==> src/rtl/buffered_bus_interface_pkg.sv <==
`default_nettype none
// ============================================================================
// Module  : buffered_bus_interface_pkg
// Brief   : Shared send-FSM state encoding and fill-count width helper for
//           the buffered bus interface and its FIFOs.
// Revision: 1.0 - initial release
// ============================================================================
package buffered_bus_interface_pkg;

    // Per-interface send handshake states
    typedef enum logic [1:0] {
        SEND_IDLE  = 2'd0,
        SEND_START = 2'd1,
        SEND_ACK   = 2'd2,
        SEND_DONE  = 2'd3
    } send_state_t;

    // A fill count must represent 0..depth inclusive, hence one extra bit
    function automatic int cnt_width(input int depth);
        return $clog2(depth) + 1;
    endfunction

endpackage
`default_nettype wire

==> src/rtl/buffered_bus_interface_sync_fifo.sv <==
`default_nettype none
// ============================================================================
// Module  : sync_fifo
// Brief   : Single-clock first-word-fall-through FIFO with fill count.
//           A push on a full FIFO is accepted only when a pop happens in the
//           same cycle; a pop on an empty FIFO is ignored.
// Revision: 1.0 - initial release
// ============================================================================
module sync_fifo
    import buffered_bus_interface_pkg::*;
#(
    parameter int WIDTH = 8,
    parameter int DEPTH = 16,
    localparam int CNT_W = cnt_width(DEPTH),
    localparam int PTR_W = $clog2(DEPTH)
)(
    input  logic             clk,
    input  logic             rst,
    input  logic             push,
    input  logic             pop,
    input  logic [WIDTH-1:0] din,
    output logic [WIDTH-1:0] dout,
    output logic             empty,
    output logic             full,
    output logic [CNT_W-1:0] count
);

    logic [WIDTH-1:0] r_mem [DEPTH];
    logic [PTR_W-1:0] r_wr_ptr;
    logic [PTR_W-1:0] r_rd_ptr;
    logic [CNT_W-1:0] r_count;
    logic             w_do_pop;
    logic             w_do_push;

    assign empty     = (r_count == '0);
    assign full      = (r_count == CNT_W'(DEPTH));
    assign count     = r_count;
    assign w_do_pop  = pop & ~empty;
    assign w_do_push = push & (~full | w_do_pop);

    // Head is forced to zero while empty so the output is clean after reset
    assign dout = empty ? '0 : r_mem[r_rd_ptr];

    // Pointer and occupancy bookkeeping
    always_ff @(posedge clk) begin
        if (!rst) begin
            r_wr_ptr <= '0;
            r_rd_ptr <= '0;
            r_count  <= '0;
        end else begin
            if (w_do_push) begin
                r_wr_ptr <= r_wr_ptr + PTR_W'(1);
            end
            if (w_do_pop) begin
                r_rd_ptr <= r_rd_ptr + PTR_W'(1);
            end
            case ({w_do_push, w_do_pop})
                2'b10:   r_count <= r_count + CNT_W'(1);
                2'b01:   r_count <= r_count - CNT_W'(1);
                default: r_count <= r_count;
            endcase
        end
    end

    // Storage array; contents need no reset since empty masks the head
    always_ff @(posedge clk) begin
        if (w_do_push) begin
            r_mem[r_wr_ptr] <= din;
        end
    end

endmodule
`default_nettype wire

==> src/rtl/buffered_bus_interface.sv <==
`default_nettype none
// ============================================================================
// Module  : buffered_bus_interface
// Brief   : Per-interface receive and fake-send FIFOs between the bus
//           controller and the MITM logic, send handshake sequencing, sticky
//           overflow flags and receive fill level reporting.
// Revision: 1.0 - initial release
// ============================================================================
module buffered_bus_interface
    import buffered_bus_interface_pkg::*;
#(
    parameter int NUM_DATA_BITS = 8,
    parameter int NUM_IFS       = 2,
    parameter int FIFO_DEPTH    = 16,
    localparam int CNT_W        = cnt_width(FIFO_DEPTH)
)(
    input  logic                              sys_clk,
    input  logic                              rst,
    input  logic [NUM_IFS-1:0]                ctrl_recv_ready,
    input  logic [NUM_IFS*NUM_DATA_BITS-1:0]  ctrl_recv_data,
    input  logic [NUM_IFS-1:0]                ctrl_send_ready,
    output logic [NUM_IFS-1:0]                ctrl_send_select,
    output logic [NUM_IFS-1:0]                ctrl_send_start,
    output logic [NUM_IFS*NUM_DATA_BITS-1:0]  ctrl_send_data,
    input  logic [NUM_IFS-1:0]                mitm_send_select,
    output logic [NUM_IFS-1:0]                mitm_recv_valid,
    output logic [NUM_IFS*NUM_DATA_BITS-1:0]  mitm_recv_data,
    input  logic [NUM_IFS-1:0]                mitm_recv_pop,
    input  logic [NUM_IFS-1:0]                mitm_send_push,
    input  logic [NUM_IFS*NUM_DATA_BITS-1:0]  mitm_send_data,
    output logic [NUM_IFS-1:0]                mitm_send_full,
    output logic [NUM_IFS*CNT_W-1:0]          recv_count,
    output logic [2*NUM_IFS-1:0]              overflow,
    input  logic                              overflow_clr
);

    localparam int W = NUM_DATA_BITS;

    logic [2*NUM_IFS-1:0] w_ovf_set;
    logic [2*NUM_IFS-1:0] r_overflow;

    generate
        for (genvar i = 0; i < NUM_IFS; i++) begin : g_if
            logic [W-1:0]     w_rx_dout;
            logic             w_rx_empty;
            logic             w_rx_full;
            logic [CNT_W-1:0] w_rx_count;
            logic [W-1:0]     w_tx_head;
            logic             w_tx_empty;
            logic             w_tx_full;
            logic [CNT_W-1:0] w_tx_count_unused;
            logic             w_tx_pop;
            logic             w_load;
            logic             w_start;
            logic             w_sel_out;
            send_state_t      r_state;
            send_state_t      w_state_nxt;
            logic             r_sel;
            logic [W-1:0]     r_send_data;

            sync_fifo #(
                .WIDTH (W),
                .DEPTH (FIFO_DEPTH)
            ) u_rx_fifo (
                .clk   (sys_clk),
                .rst   (rst),
                .push  (ctrl_recv_ready[i]),
                .pop   (mitm_recv_pop[i]),
                .din   (ctrl_recv_data[i*W +: W]),
                .dout  (w_rx_dout),
                .empty (w_rx_empty),
                .full  (w_rx_full),
                .count (w_rx_count)
            );

            sync_fifo #(
                .WIDTH (W),
                .DEPTH (FIFO_DEPTH)
            ) u_tx_fifo (
                .clk   (sys_clk),
                .rst   (rst),
                .push  (mitm_send_push[i]),
                .pop   (w_tx_pop),
                .din   (mitm_send_data[i*W +: W]),
                .dout  (w_tx_head),
                .empty (w_tx_empty),
                .full  (w_tx_full),
                .count (w_tx_count_unused)
            );

            assign mitm_recv_valid[i]            = ~w_rx_empty;
            assign mitm_recv_data[i*W +: W]      = w_rx_dout;
            assign recv_count[i*CNT_W +: CNT_W]  = w_rx_count;
            assign mitm_send_full[i]             = w_tx_full;

            // A receive on a full FIFO is lost unless a pop frees a slot
            assign w_ovf_set[2*i]   = ctrl_recv_ready[i] & w_rx_full & ~mitm_recv_pop[i];
            // Likewise a push is lost unless the FSM pops in the same cycle
            assign w_ovf_set[2*i+1] = mitm_send_push[i] & w_tx_full & ~w_tx_pop;

            // Select stays asserted until an in-flight word has fully completed
            assign w_sel_out           = r_sel | (r_state != SEND_IDLE);
            assign ctrl_send_select[i] = w_sel_out;
            assign ctrl_send_start[i]  = w_start;
            assign ctrl_send_data[i*W +: W] = r_send_data;

            // Send state, registered select and held send word
            always_ff @(posedge sys_clk) begin
                if (!rst) begin
                    r_state     <= SEND_IDLE;
                    r_sel       <= 1'b0;
                    r_send_data <= '0;
                end else begin
                    r_state <= w_state_nxt;
                    r_sel   <= mitm_send_select[i];
                    if (w_load) begin
                        r_send_data <= w_tx_head;
                    end
                end
            end

            // Send handshake: start strobe, wait for ready low, then ready high
            always_comb begin
                w_state_nxt = r_state;
                w_load      = 1'b0;
                w_tx_pop    = 1'b0;
                w_start     = 1'b0;
                case (r_state)
                    SEND_IDLE: begin
                        if (w_sel_out && !w_tx_empty && ctrl_send_ready[i]) begin
                            w_state_nxt = SEND_START;
                            w_load      = 1'b1;
                        end
                    end
                    SEND_START: begin
                        w_start     = 1'b1;
                        w_tx_pop    = 1'b1;
                        w_state_nxt = SEND_ACK;
                    end
                    SEND_ACK: begin
                        if (!ctrl_send_ready[i]) begin
                            w_state_nxt = SEND_DONE;
                        end
                    end
                    SEND_DONE: begin
                        if (ctrl_send_ready[i]) begin
                            w_state_nxt = SEND_IDLE;
                        end
                    end
                    default: w_state_nxt = SEND_IDLE;
                endcase
            end
        end
    endgenerate

    // Sticky overflow flags; a new event wins over a simultaneous clear
    always_ff @(posedge sys_clk) begin
        if (!rst) begin
            r_overflow <= '0;
        end else begin
            r_overflow <= (overflow_clr ? '0 : r_overflow) | w_ovf_set;
        end
    end

    assign overflow = r_overflow;

endmodule
`default_nettype wire

==> config.mk <==
export PLATFORM = ihp-sg13g2
export DESIGN_NAME = buffered_bus_interface
export DESIGN_NICKNAME = d
export VERILOG_FILES = /design/src/rtl/buffered_bus_interface_pkg.sv /design/src/rtl/buffered_bus_interface_sync_fifo.sv /design/src/rtl/buffered_bus_interface.sv
export SDC_FILE = /design/constraint.sdc
export NUM_CORES = 1
export LEC_CHECK = 0
export BUFFER_PORTS_ARGS = -buffer_cell sg13g2_buf_4
export CORE_ASPECT_RATIO = 1.25
export CORE_MARGIN = 20
export CORE_UTILIZATION = 45
export DETAILED_ROUTE_END_ITERATION = 16
export PLACE_DENSITY = 0.66
export SLEW_MARGIN = 5
export SYNTH_ARGS = -nofsm -noshare
export SYNTH_HDL_FRONTEND = slang
export SYNTH_SLANG_ARGS = --single-unit
==> constraint.sdc <==
create_clock -name sys_clk -period 1.3 [get_ports sys_clk]
set_input_delay 0.26 -clock sys_clk [delete_from_list [all_inputs] [get_ports sys_clk]]
set_output_delay 0.26 -clock sys_clk [all_outputs]
set_load 0.01 [all_outputs]
### Yosys cells after proc, flatten, opt, wreduce, memory -nomap -nowiden

Memory sizes are Yosys's and may differ from the RTL's. A register that Yosys moved wholly into a read port is not among the register bits.
Index checks and enable logic that the tools add are counted.

| word-level totals | value |
|---|---|
| register bits | 62 |
| bits in latches | 0 |
| memory bits (writable) | 512 |
| ROM bits | 0 |
| output and inout port bits | 54 |
| word-level logic and storage cells | 151 |
| memories kept | 4 |

| operators by class | value |
|---|---|
| add/sub/neg operators | 16 |
| $mul | 0 |
| divide/modulo/power cells | 0 |
| $lt $le $gt $ge | 0 |
| eq/ne operators | 24 |
| shift operators | 0 |
| mux-type cells | 33 |
| bitwise logic cells | 35 |
| reductions and logical operators | 22 |

Memory list:

| memory | words | width | rd ports | clocked after Yosys merged registers in | wr ports | line | source |
|---|---|---|---|---|---|---|---|
| g_if[0].u_rx_fifo.r_mem | 16 | 8 | 1 | 1 | 1 | buffered_bus_interface_sync_fifo.sv:28 | `logic [WIDTH-1:0] r_mem [DEPTH];` |
| g_if[0].u_tx_fifo.r_mem | 16 | 8 | 1 | 1 | 1 | buffered_bus_interface_sync_fifo.sv:28 |  |
| g_if[1].u_rx_fifo.r_mem | 16 | 8 | 1 | 1 | 1 | buffered_bus_interface_sync_fifo.sv:28 |  |
| g_if[1].u_tx_fifo.r_mem | 16 | 8 | 1 | 1 | 1 | buffered_bus_interface_sync_fifo.sv:28 |  |

Operator list:

| kind | number |
|---|---|
| $pmux 5 s2 | 4 |
| $add 4x1->4 const B | 8 |
| $add 5x1->5 const B | 4 |
| $eq 5x5->1 const B | 4 |
| $logic_not 5->1 | 4 |
| $mux 4 | 5 |
| $sub 5x1->5 const B | 4 |
| $and 1x1->1 | 16 |
| $eq 2x2->1 const B | 8 |
| $mux 8 | 2 |
| $pmux 2 s4 | 2 |
| $mux 1 | 14 |
| $eq 2x1->1 const B | 6 |
| $mux 2 | 6 |
| $ne 2x2->1 const B | 6 |
| $not 1->1 | 12 |
| $reduce_bool 2->1 | 6 |
| $or 1x1->1 | 6 |
| $reduce_and 3->1 | 2 |
| $logic_and 1x1->1 | 4 |
| $logic_not 1->1 | 4 |
| $logic_not 2->1 | 2 |
| $or 4x4->4 | 1 |

### Longest topological paths before layout

Gate-level depths: netlist (run 1).

| logic depth | value |
|---|---|
| depth in word-level cells | 7 |
| gate-level depth with buffers | 10 |
| mapped depth without buffers | 6 |

### By module

From an unflattened synthesis (run 1), not the netlist that was laid out.

| unflattened totals | value |
|---|---|
| cell total of the unflattened synthesis | 1993 |
| area total of the unflattened synthesis | 52532.1 µm² |

By module, submodules not included:

| module | times used | cells an instance | area each (µm²) | seq. area each (µm²) |
|---|---|---|---|---|
| sync_fifo (g_if[0].u_tx_fifo ...) | 2 | 461 | 12506.6 | 7103.4 |
| sync_fifo (g_if[1].u_tx_fifo) | 1 | 479 | 12610.0 | 7103.4 |
| sync_fifo (g_if[0].u_rx_fifo) | 1 | 466 | 12597.3 | 7103.4 |
| buffered_bus_interface | 1 | 126 | 2311.5 | 1273.7 |

### Least setup slack after synthesis (run 1)

OpenSTA, ideal clock, no wires.

| timing path | value |
|---|---|
| kind | reg2out |
| from | reg (tool-made name) |
| to | out mitm_recv_data[11] |
| arrival | 1.165 ns |
| required time | 1.040 ns |
| path slack | -0.125 ns |
| cell stages (with the launch flop) | 6 |
| path buffers | 2 |
| cell sequence | dfrbpq_1 -> buf_1 -> buf_1 -> mux4_1 -> mux4_1 -> and2_1 |

RTL lines:

| element | line | source |
|---|---|---|
| to (decl) | buffered_bus_interface.sv:27 | `output logic [NUM_IFS*NUM_DATA_BITS-1:0] mitm_recv_data,` |

==> out/metrics.csv, run 1 <==
stage;metric;value;unit
outcome;status;finished, violations left;
outcome;violations;fanout limit, setup timing;
timing;period_share;1.25;
critical_path;cp_num_cells;6;
clocking;htree_levels;4;
drt;drt_first_iter_violations;607;
synthesis;synth_seq_cells;598;
critical_path;crit_family;multiplexers;
global_routing;grt_use_total;0.0813;
timing;period_needed;1620;ps
synthesis;synth_top_area_frac;0.565;
placement;dp_cells;2785;
run;drv_cap;0;
critical_path;cp-start-kind;flop;
critical_path;path_class;reg2out;
power;powerDensity;801;nW/um^2
min_path;holdCritPathClass;in2reg;
timing;max_slew_margin;0.869;
floorplanning;fp-row-count;99;
timing;rsz0062_at_grt;yes;
critical_path;critPathBufInv;3;
synthesis;avgSynthCellArea;25.0;um^2
critical_path;critPathMaxStageDelay;240;ps
critical_path;crit_required;1040;ps
floorplanning;io_pins;99;
timing;drv_fanout;1;
synthesis;yosysTopAreaCell;dfrbpq_1;
drt;route.detailed.drc;0;
synthesis;yosys_warnings;1;
timing;hold_viol;0;
placement;dp_hpwl;66.5;mm
critical_path;arrival;1360;ps
synthesis;ys_seq_area_frac;0.565;
power;ir_drop;17.6;mV
final_layout;areaGrowthSynthToFinish;23.8;%
clocking;clk_path_buf_depth;3;
floorplanning;dieArea;144000;um^2
timing;holdWs;86.6;ps
drt;wirelength;89.8;mm
drt;dr.max_layer_used;Metal4;
critical_path;crit_path_end;mitm_recv_data[14];
drt;route.metal3.wl;39.7;mm
final_layout;antenna_cells;0;
final_layout;post-route-util;0.565;
floorplanning;taps;0;
global_routing;grt_max_degree;17;
drt;ant_nets;0;
clocking;ctsHoldBuffers;0;
timing;layout_setup_ws;-323;ps
synthesis;ys_top_cells_by_area;dfrbpq_1 56%, mux2_1 19%, mux4_1 10%, buf_1 2.1%, buf_2 1.4%;
floorplanning;initial_core_util;0.457;
clocking;worst_skew_pair.late_latency;340;ps
min_path;hp-start;mitm_send_select[1];
timing;finalClockSkew;8.27;ps
timing;final_max_slew_viol_count;0;
drt;first_pass_iters;5;
final_layout;drive_above_1_share;0.143;
final_layout;nFillCells;5543;
power;power_leakage;3590;nW
critical_path;slowest_stage;mux4_1;
critical_path;critPathMostFrequentCell;mux4_1;
clocking;clock-sinks;598;
final_layout;layout.nets;2964;
placement;gp_congestion;0.491;
clocking;cts_buffers;92;
critical_path;path_max_fanout;7;
critical_path;timing.rr.start;g_if[1].u_rx_fifo.count[1];
drt;metal4_length;1.37;mm
critical_path;crit_chain;buf_16 > buf_2 > mux4_1 > mux4_1 > and2_1 > buf_4;
drt;wl_per_cell;30.7;um
floorplanning;die_h;420;um
floorplanning;core_area;114000;um^2
final_layout;layoutNonFillerInstCount;2923;
timing;setup_viol;18;
drt;vias;17000;
timing;worst_slew_pin_slew;329;ps
global_routing;grt_pass1_wl;138;mm
placement;portBuffers;98;
power;power;0.0514;W
global_routing;antenna_found_initial;0;
synthesis;synth.cell_area;51900;um^2
global_routing;gr-total-overflow;0;
synthesis;ys_types;38;
synthesis;synth_cells;2077;
critical_path;reg2reg_slack;30;ps
timing;max_freq;616;MHz
clocking;clock-root-buffer;buf_16;
drt;wl_metal2;48.8;mm
global_routing;grt_pass1_vias;18700;
critical_path;rr_worst_depth;8;
clocking;cts_tree;built;
clocking;clk_pin_slew;20;ps
critical_path;worstSetupEndpointType;output port;
floorplanning;die_w;344;um
critical_path;regToRegEndpoint;g_if[1].u_rx_fifo.r_mem[7][4];
drt;viasPerCell;5.81;
==> logic make-up (layout without fill, tap and decap cells) <==
family          after synthesis  in the layout  share of synthesized area
simple gates                350            350                     0.0598
xor+xnor                     40             40                     0.0112
mux                         680            680                      0.292
compound gates              116            116                     0.0219
other cells                   1            598                   0.000140
flops                       598            598                      0.565
buf+inv                     292            541                     0.0501
==> how the worst min path moves through the flow <==
stage / depth (start not counted) / to / slack [ps]
global route: 2 / g_if[1].r_sel / 30
global placement: 2 / g_if[0].r_send_data[5] / 270
finish: 2 / g_if[1].r_sel / 90
CTS: 2 / g_if[1].r_sel / 30
detailed placement: 2 / g_if[1].r_send_data[1] / 280
floorplan: 2 / g_if[0].u_tx_fifo.count[4] / 280
==> cells in the mapped netlist (all sizes together) <==
master	count
buf	265
nor2b	50
mux4	140
a22oi	14
or2	1
o21ai	31
nor2	86
dfrbpq	598
a221oi	8
nand3	32
and2	27
nor3	23
nand2	66
inv	27
tiehi	1
xor2	26
nand3b	5
or4	5
nor4	10
mux2	540
or3	2
and4	4
a21oi	61
nand2b	17
and3	9
nand4	13
a21o	2
xnor2	14
==> metrics by stage <==
| step | instance area [um^2] | setup TNS, ps | setup slack [ps] |
|---|---|---|---|
| after CTS | 63500 | -6010 | -408 |
| after global routing | 64200 | -7870 | -451 |
| after floorplan | 56200 | 0 | 3.73 |
| after global placement | 58600 | -1760 | -41.3 |
| final | 64200 | -4730 | -323 |
| after detailed placement | 58600 | -2770 | -70.5 |
==> cell usage in the layout (no fill, tap or decap), types with 7 or more instances in the layout <==
cell type / synthesis / final
o21ai_1: 31 / 31
mux4_1: 140 / 140
a22oi_1: 14 / 14
nand2_1: 65 / 62
nor2_1: 83 / 74
and2_1: 27 / 27
nor2_2: 3 / 12
xor2_1: 26 / 26
nor3_1: 22 / 13
buf_4: 26 / 112
a21oi_1: 60 / 55
nand2b_1: 15 / 11
mux2_1: 537 / 537
a221oi_1: 8 / 8
nor4_2: 2 / 7
nand4_1: 13 / 13
buf_8: 12 / 83
buf_16: 0 / 111
nor2b_1: 50 / 48
nor3_2: 1 / 10
and3_1: 9 / 8
dfrbpq_1: 598 / 578
inv_1: 27 / 24
nand3_1: 32 / 32
xnor2_1: 14 / 14
buf_1: 148 / 171
buf_2: 79 / 36
tiehi: 1 / 598
dfrbpq_2: 0 / 20
==> final cells by class <==
type	instances	area (um^2)	share of cell area
clock buffer	97	4400	0.0685
clock inverter	1	7.26	0.000113
inverter	27	152	0.00237
multi-input combinational	1186	20200	0.314
sequential	598	29300	0.457
tie	598	4340	0.0676
timing repair buffer	416	5790	0.0901
==> power by group <==
group,switching [W],internal [W]
Combinational,0.00278,0.00403
Sequential,0.000728,0.0276
Clock,0.00547,0.0108
Total,0.00898,0.0424
==> metal layers <==
metal | up-vias | GRT usage
Metal3 | 222 | 0.132
Metal4 | 0 | 0.000116
Metal2 | 7637 | 0.199
Metal1 | 9123 | -
Metal5 | - | 0
==> timing repair <==
action	in CTS	in global routing
pin swaps	17	20
gates resized for setup	47	78
endpoints found under the setup margin	125	431
setup buffers	18	25
==> flip-flops by register name, indices dropped and copies added (netlist names), named ones only <==
signal / flops
g_if.r_send_data: 16
g_if.u_tx_fifo.count: 10
g_if.u_tx_fifo.r_mem: 256
g_if.u_tx_fifo.r_wr_ptr: 8
g_if.r_sel: 2
g_if.u_rx_fifo.r_mem: 256
g_if.r_state: 4
g_if.u_rx_fifo.r_wr_ptr: 8
g_if.u_tx_fifo.r_rd_ptr: 8
g_if.u_rx_fifo.r_rd_ptr: 8
overflow: 4
g_if.u_rx_fifo.count: 10
(Power assumes the default switching activity.)
==> run 2: changes to the inputs <==
- RECOVER_POWER: default -> 50
==> out/metrics.csv, run 2 (synthesized netlist as in run 1, its figures left out) <==
stage;metric;value;unit;change
timing;worst_slew_pin_slew;337;ps;was 329 ps
final_layout;final_cell_mix;598 x tiehi, 582 x dfrbpq_1, 537 x mux2_1;;was 598 x tiehi, 578 x dfrbpq_1, 537 x mux2_1
drt;first_pass_iters;5;;unchanged
final_layout;drive_above_1_share;0.126;;was 0.143
drt;route.detailed.drc;0;;unchanged
placement;dp_hpwl;66.5;mm;unchanged
timing;hold_viol;0;;unchanged
timing;finalClockSkew;8.42;ps;was 8.27 ps
floorplanning;io_pins;99;;unchanged
critical_path;arrival;1360;ps;about the same
placement;post-place-ws;-70.5;ps;unchanged
drt;vias;17000;;about the same
critical_path;worstSetupEndpointType;output port;;unchanged
floorplanning;initial_core_util;0.457;;unchanged
final_layout;final_cell_area;63900;um^2;was 64200 um^2
critical_path;reg2reg_slack;-70;ps;was 30 ps
min_path;whs_endpoint;g_if[1].r_sel;;unchanged
global_routing;grt_pass1_wl;138;mm;unchanged
drt;ant_nets;0;;unchanged
clocking;clock-root-buffer;buf_16;;unchanged
timing;drv_fanout;1;;unchanged
min_path;hp-start;mitm_send_select[1];;unchanged
critical_path;regToRegEndpoint;g_if[0].u_tx_fifo.r_mem[9][7];;was g_if[1].u_rx_fifo.r_mem[7][4]
critical_path;crit_required;1040;ps;about the same
final_layout;post-route-util;0.563;;was 0.565
critical_path;timing.rr.start;g_if[0].r_state[1];;was g_if[1].u_rx_fifo.count[1]
floorplanning;taps;0;;unchanged
final_layout;nFillCells;5561;;was 5543
final_layout;layout.nets;2964;;unchanged
final_layout;final_common_cell;tiehi;;unchanged
drt;drt_first_iter_violations;636;;was 607
critical_path;critPathMaxStageDelay;240;ps;about the same
outcome;status;finished, violations left;;unchanged
global_routing;gr-total-overflow;0;;unchanged
timing;max_slew_margin;0.866;;was 0.869
critical_path;cp-start-kind;flop;;unchanged
drt;wl_per_cell;30.8;um;was 30.7 um
clocking;cts_buffers;92;;unchanged
clocking;worst_skew_pair.late_latency;340;ps;about the same
run;drv_cap;0;;unchanged
critical_path;path_class;reg2out;;unchanged
clocking;cts_tree;built;;unchanged
final_layout;areaGrowthSynthToFinish;23.3;%;was 23.8%
clocking;htree_levels;4;;unchanged
floorplanning;core_area;114000;um^2;unchanged
final_layout;antenna_cells;0;;unchanged
floorplanning;fp-row-count;99;;unchanged
global_routing;grt_use_total;0.0813;;unchanged
clocking;clk_path_buf_depth;3;;unchanged
drt;viasPerCell;5.81;;about the same
critical_path;rr_worst_depth;7;;was 8
placement;postPlaceCellArea;58600;um^2;unchanged
timing;layout_setup_ws;-324;ps;was -323 ps
power;powerDensity;802;nW/um^2;was 801 nW/um^2
timing;setup_viol;144;;was 18
floorplanning;die_w;344;um;unchanged
power;power_leakage;3590;nW;about the same
critical_path;crit_chain;buf_16 > buf_2 > mux4_1 > mux4_1 > and2_1 > buf_4;;unchanged
power;ir_drop;10.7;mV;was 17.6 mV
clocking;clock-sinks;598;;unchanged
outcome;violations;fanout limit, setup timing;;unchanged
global_routing;grt_pass1_vias;18700;;unchanged
drt;wirelength;89.9;mm;was 89.8 mm
placement;dp_cells;2785;;unchanged
floorplanning;die_h;420;um;unchanged
clocking;clk_pin_slew;30;ps;was 20 ps
timing;period_needed;1620;ps;about the same
timing;final_max_slew_viol_count;0;;unchanged
timing;period_share;1.25;;about the same
final_layout;reg_top3;g_if.u_rx_fifo.r_mem: 256 flops, g_if.u_tx_fifo.r_mem: 256 flops, g_if.r_send_data: 16 flops;;unchanged
global_routing;antenna_found_initial;0;;unchanged
placement;gp_congestion;0.491;;unchanged
min_path;holdCritPathClass;in2reg;;unchanged
floorplanning;dieArea;144000;um^2;unchanged
global_routing;grt_max_degree;17;;unchanged
timing;rsz0062_at_grt;yes;;unchanged
min_path;min_path_cells;2;;unchanged
critical_path;path_max_fanout;7;;unchanged
critical_path;slowest_stage;mux4_1;;unchanged
timing;max_freq;616;MHz;about the same
final_layout;layoutNonFillerInstCount;2923;;unchanged
critical_path;critPathMostFrequentCell;mux4_1;;unchanged
placement;portBuffers;98;;unchanged
## run 2: cell count changes in the layout (fill, tap and decap cells not counted), sizes merged
| cell | previous run | this run |
|---|---|---|
| buf | 513 | 501 |
| dlygate4sd1 | 0 | 2 |
| dlygate4sd2 | 0 | 10 |
## run 2: how the worst max path moves through the flow
| stage | cells after the start | slack (ps) | endpoint |
|---|---|---|---|
| detailed placement | 8 | -70 | g_if[0].u_tx_fifo.r_mem[12][3] |
| global route | 7 | -450 | mitm_recv_data[0] |
| global placement | 7 | -40 | mitm_recv_data[3] |
| floorplan | 10 | 4 | g_if[0].u_rx_fifo.r_mem[3][0] |
| finish | 6 | -320 | mitm_recv_data[14] |
| CTS | 7 | -410 | mitm_recv_data[7] |
## run 2: per-stage QoR
step	power [W]	TNS, ps	hold WS (ps)
floorplan	0.0325	0	281
global placement	0.0346	-1760	275
detailed placement	0.0347	-2770	278
CTS	0.0515	-6010	32.4
global route	0.0529	-35730	30.3
finish	0.0513	-8160	86.3
## run 2: where the power goes
group	switching (W)	total, W	internal (W)
sequential	0.000719	0.0283	0.0276
clock	0.00548	0.0163	0.0108
combinational	0.00276	0.00669	0.00393
## run 2: cell type report
cell class                 count  area [um^2]  area share
timing repair buffer         416         5590      0.0875
multi-input combinational   1186        20100       0.315
tie                          598         4340      0.0679
clock buffer                  97         4400      0.0688
inverter                      27          151     0.00236
sequential                   598        29300       0.459
clock inverter                 1         7.26    0.000114
## run 2: timing repair
| item | in CTS | in global routing |
|---|---|---|
| pin swaps | 17 | 20 |
| hold buffers | 0 | 0 |
| gates resized for setup | 47 | 78 |
| setup buffers | 18 | 25 |
| setup endpoints to repair | 125 | 431 |
## run 2: critical path, delay by kind of cell (launching register included)
family	cells	cell delay, ps
buf+inv	3	270
mux	2	450
flops	1	230
simple gates	1	80
## run 2: per-layer routing
| layer | vias to the layer above | GRT usage | routed length [um] |
|---|---|---|---|
| Metal5 | - | 0 | 0 |
| Metal4 | 0 | 0.000116 | 1180 |
| Metal3 | 184 | 0.132 | 39700 |
| Metal2 | 7671 | 0.199 | 49100 |
| Metal1 | 9114 | - | - |
==> run 3: changes to the inputs <==
- SYNTH_HIERARCHICAL: default -> 1
==> out/metrics.csv, run 3 <==
stage;metric;value;unit;change
outcome;status;finished, violations left;;unchanged
outcome;violations;fanout limit, setup timing;;unchanged
clocking;clk_pin_slew;30;ps;about the same
final_layout;areaGrowthSynthToFinish;24.0;%;was 23.3%
synthesis;yosys_warnings;7;;was 1
placement;dp_hpwl;68.8;mm;was 66.5 mm
placement;gp_congestion;0.511;;was 0.491
clocking;worst_skew_pair.late_latency;340;ps;about the same
timing;holdWs;85.1;ps;was 86.3 ps
drt;route.detailed.drc;0;;unchanged
timing;final_max_slew_viol_count;0;;unchanged
run;drv_cap;0;;unchanged
synthesis;yosysTopAreaCell;dfrbpq_1;;unchanged
critical_path;arrival;1370;ps;was 1360 ps
final_layout;layout.nets;2975;;was 2964
critical_path;timing.rr.start;g_if[0].u_tx_fifo/count[1];;was g_if[0].r_state[1]
clocking;cts_tree;built;;unchanged
critical_path;path_max_fanout;8;;was 7
power;share_comb_of_total_power;0.116;;was 0.130
drt;wl_per_cell;31.3;um;was 30.8 um
critical_path;path_class;reg2out;;unchanged
floorplanning;taps;0;;unchanged
final_layout;nFillCells;5660;;was 5561
timing;max_slew_margin;0.858;;was 0.866
final_layout;final_common_cell;tiehi;;unchanged
placement;portBuffers;98;;unchanged
clocking;htree_levels;4;;unchanged
power;pwr-share-seq;0.559;;was 0.551
global_routing;grt_pass1_vias;18800;;was 18.7k
global_routing;grt_max_degree;17;;unchanged
placement;post-place-ws;-74.0;ps;was -70.5 ps
placement;dp_cells;2765;;was 2785
drt;vias;17100;;was 17.0k
critical_path;cp-start-kind;flop;;unchanged
global_routing;grt_use_total;0.0822;;was 0.0813
drt;wirelength;91.9;mm;was 89.9 mm
floorplanning;die_h;422;um;was 420 um
synthesis;synth_top_area_frac;0.565;;about the same
global_routing;gr-total-overflow;0;;unchanged
timing;period_share;1.25;;about the same
timing;worst_slew_pin_slew;357;ps;was 337 ps
clocking;clock-sinks;606;;was 598
final_layout;multi_input_area;20200;um^2;was 20100 um^2
clocking;cts_buffers;93;;was 92
critical_path;reg2reg_slack;-60;ps;was -70 ps
drt;drt_first_iter_violations;510;;was 636
power;power;0.0503;W;was 0.0513 W
min_path;hp-start;mitm_send_select[0];;was mitm_send_select[1]
drt;first_pass_iters;4;;was 5
min_path;holdCritPathClass;in2reg;;unchanged
floorplanning;die_w;346;um;was 344 um
synthesis;avgSynthCellArea;26.4;um^2;was 25.0 um^2
final_layout;reg_top3;g_if.u_rx_fifo/r_mem: 256 flops, g_if.u_tx_fifo/r_mem: 256 flops, g_if.r_send_data: 16 flops;;was g_if.u_rx_fifo.r_mem: 256 flops, g_if.u_tx_fifo.r_mem: 256 flops, g_if.r_send_data: 16 flops
floorplanning;initial_core_util;0.455;;was 0.457
synthesis;synth_seq_cells;606;;was 598
timing;finalClockSkew;14.8;ps;was 8.42 ps
timing;rsz0062_at_grt;yes;;unchanged
final_layout;antenna_cells;0;;unchanged
drt;ant_nets;0;;unchanged
final_layout;final_cell_mix;606 x tiehi, 593 x dfrbpq_1, 529 x mux2_1;;was 598 x tiehi, 582 x dfrbpq_1, 537 x mux2_1
timing;drv_fanout;1;;unchanged
drt;viasPerCell;5.82;;was 5.81
synthesis;synth_most_common_cell;dfrbpq_1;;unchanged
synthesis;synthFlopType;dfrbpq_1;;unchanged
final_layout;layoutNonFillerInstCount;2933;;was 2923
power;powerDensity;772;nW/um^2;was 802 nW/um^2
power;p_sw;0.00854;W;was 0.00896 W
global_routing;grt_pass1_wl;140;mm;was 138 mm
timing;layout_setup_ws;-329;ps;was -324 ps
timing;hold_viol;0;;unchanged
synthesis;ys_top_cells_by_area;dfrbpq_1 57%, mux2_1 18%, mux4_1 12%, buf_8 1.7%, buf_1 1.6%;;was dfrbpq_1 56%, mux2_1 19%, mux4_1 10%, buf_1 2.1%, buf_2 1.4%
power;ir_drop;9.96;mV;was 10.7 mV
critical_path;crit_required;1040;ps;about the same
power;sw_frac_of_total;0.170;;was 0.175
power;power_leakage;3660;nW;was 3590 nW
timing;period_needed;1630;ps;was 1620 ps
synthesis;ys_types;38;;unchanged
clocking;clk_path_buf_depth;3;;unchanged
timing;max_freq;614;MHz;was 616 MHz
power;cellInternalPower;0.0417;W;was 0.0423 W
synthesis;netlist_top_cells_count;606 x dfrbpq_1, 529 x mux2_1, 159 x mux4_1, 116 x buf_1, 90 x and2_1;;was 598 x dfrbpq_1, 537 x mux2_1, 148 x buf_1, 140 x mux4_1, 83 x nor2_1
critical_path;worstSetupEndpointType;output port;;unchanged
final_layout;final-seq-area;29700;um^2;was 29300 um^2
timing;tns;-9070;ps;was -8160 ps
floorplanning;io_pins;99;;unchanged
global_routing;antenna_found_initial;0;;unchanged
power;clkPwrFrac;0.325;;was 0.318
floorplanning;fp-row-count;100;;was 99
timing;setup_viol;145;;was 144
clocking;clock-root-buffer;buf_16;;unchanged
synthesis;synth_cells;1993;;was 2077
synthesis;ys_seq_area_frac;0.565;;about the same
final_layout;drive_above_1_share;0.142;;was 0.126
synthesis;synth.cell_area;52500;um^2;was 51900 um^2
floorplanning;core_area;115000;um^2;was 114000 um^2
floorplanning;dieArea;146000;um^2;was 144000 um^2
run 3: cell types whose count changed in the layout (fill, tap and decap cells not counted), moves of 8 or more:
cell           delta
mux4_1           +19
tiehi             +8
mux2_1            -8
nand2_2          +12
nor2_2            -9
buf_4            +23
dfrbpq_1         +11
a21oi_1          -49
nor2b_1          -22
and2_1           +58
dlygate4sd3_1     +8
buf_1            +11
run 3: layout make-up:
type,instances,share of cell area
clock buffer,97,0.0676
sequential,606,0.456
inverter,22,0.00206
timing repair buffer,460,0.0964
multi-input combinational,1141,0.310
tie,606,0.0675
clock inverter,1,0.000111
run 3: timing repair:
item,CTS,global route
hold endpoints to repair,0,20
hold buffers,0,8
setup endpoints to repair,101,335
pin swaps,17,35
resized for setup,62,88
gates cloned,0,0
setup buffers,30,45
run 3: per-layer routing:
layer | GRT usage | share of wire | routed length [um] | vias to the layer above
Metal5 | 0 | 0 | 0 | -
Metal2 | 0.203 | 0.55 | 50500 | 7872
Metal1 | - | - | - | 9073
Metal3 | 0.132 | 0.44 | 40300 | 122
Metal4 | 0.000959 | 0.011 | 1040 | 0
run 3: path summary, 6_finish.rpt:
kind	to	cells after the start
setup / recovery	mitm_recv_data[12]	6
hold / removal	g_if[0].r_sel	2
setup reg to reg	g_if[0].u_tx_fifo/r_mem[3][6]	7
hold reg to reg	g_if[1].u_rx_fifo/r_mem[3][3]	1
run 3: logic make-up after synthesis:
logic type,count (synthesis),synth area share
buffers and inverters,241,0.0505
XOR/XNOR,35,0.00967
flip-flops,606,0.565
multiplexers,697,0.301
other,5,0.000691
AO/OA/AOI/OAI,48,0.00929
AND/OR/NAND/NOR,361,0.0632
run 3: worst max-delay path, cell delays in order (launching register included):
cell and delay, ps:
dfrbpq_2 210, buf_16 100, buf_16 90, mux4_1 260, mux4_1 200, and2_2 110
buf_4 80
run 3: power by group through the flow:
stage          Sequential (W)  Combinational (W)  Clock [W]
6_report               0.0281            0.00581     0.0164
5_1_grt                0.0282            0.00635     0.0172
4_1_cts                0.0281            0.00580     0.0166
3_5_place_dp           0.0283            0.00547          0
3_3_place_gp           0.0283            0.00539          0
2_1_floorplan          0.0281            0.00368          0
run 3: through the flow:
| step | area (um^2) | util |
|---|---|---|
| 2_1_floorplan | 56900 | - |
| 3_3_place_gp | 59500 | 0.516 |
| 3_5_place_dp | 59500 | 0.516 |
| 4_1_cts | 64500 | 0.559 |
| 5_1_grt | 65100 | 0.564 |
| 6_report | 65100 | 0.564 |
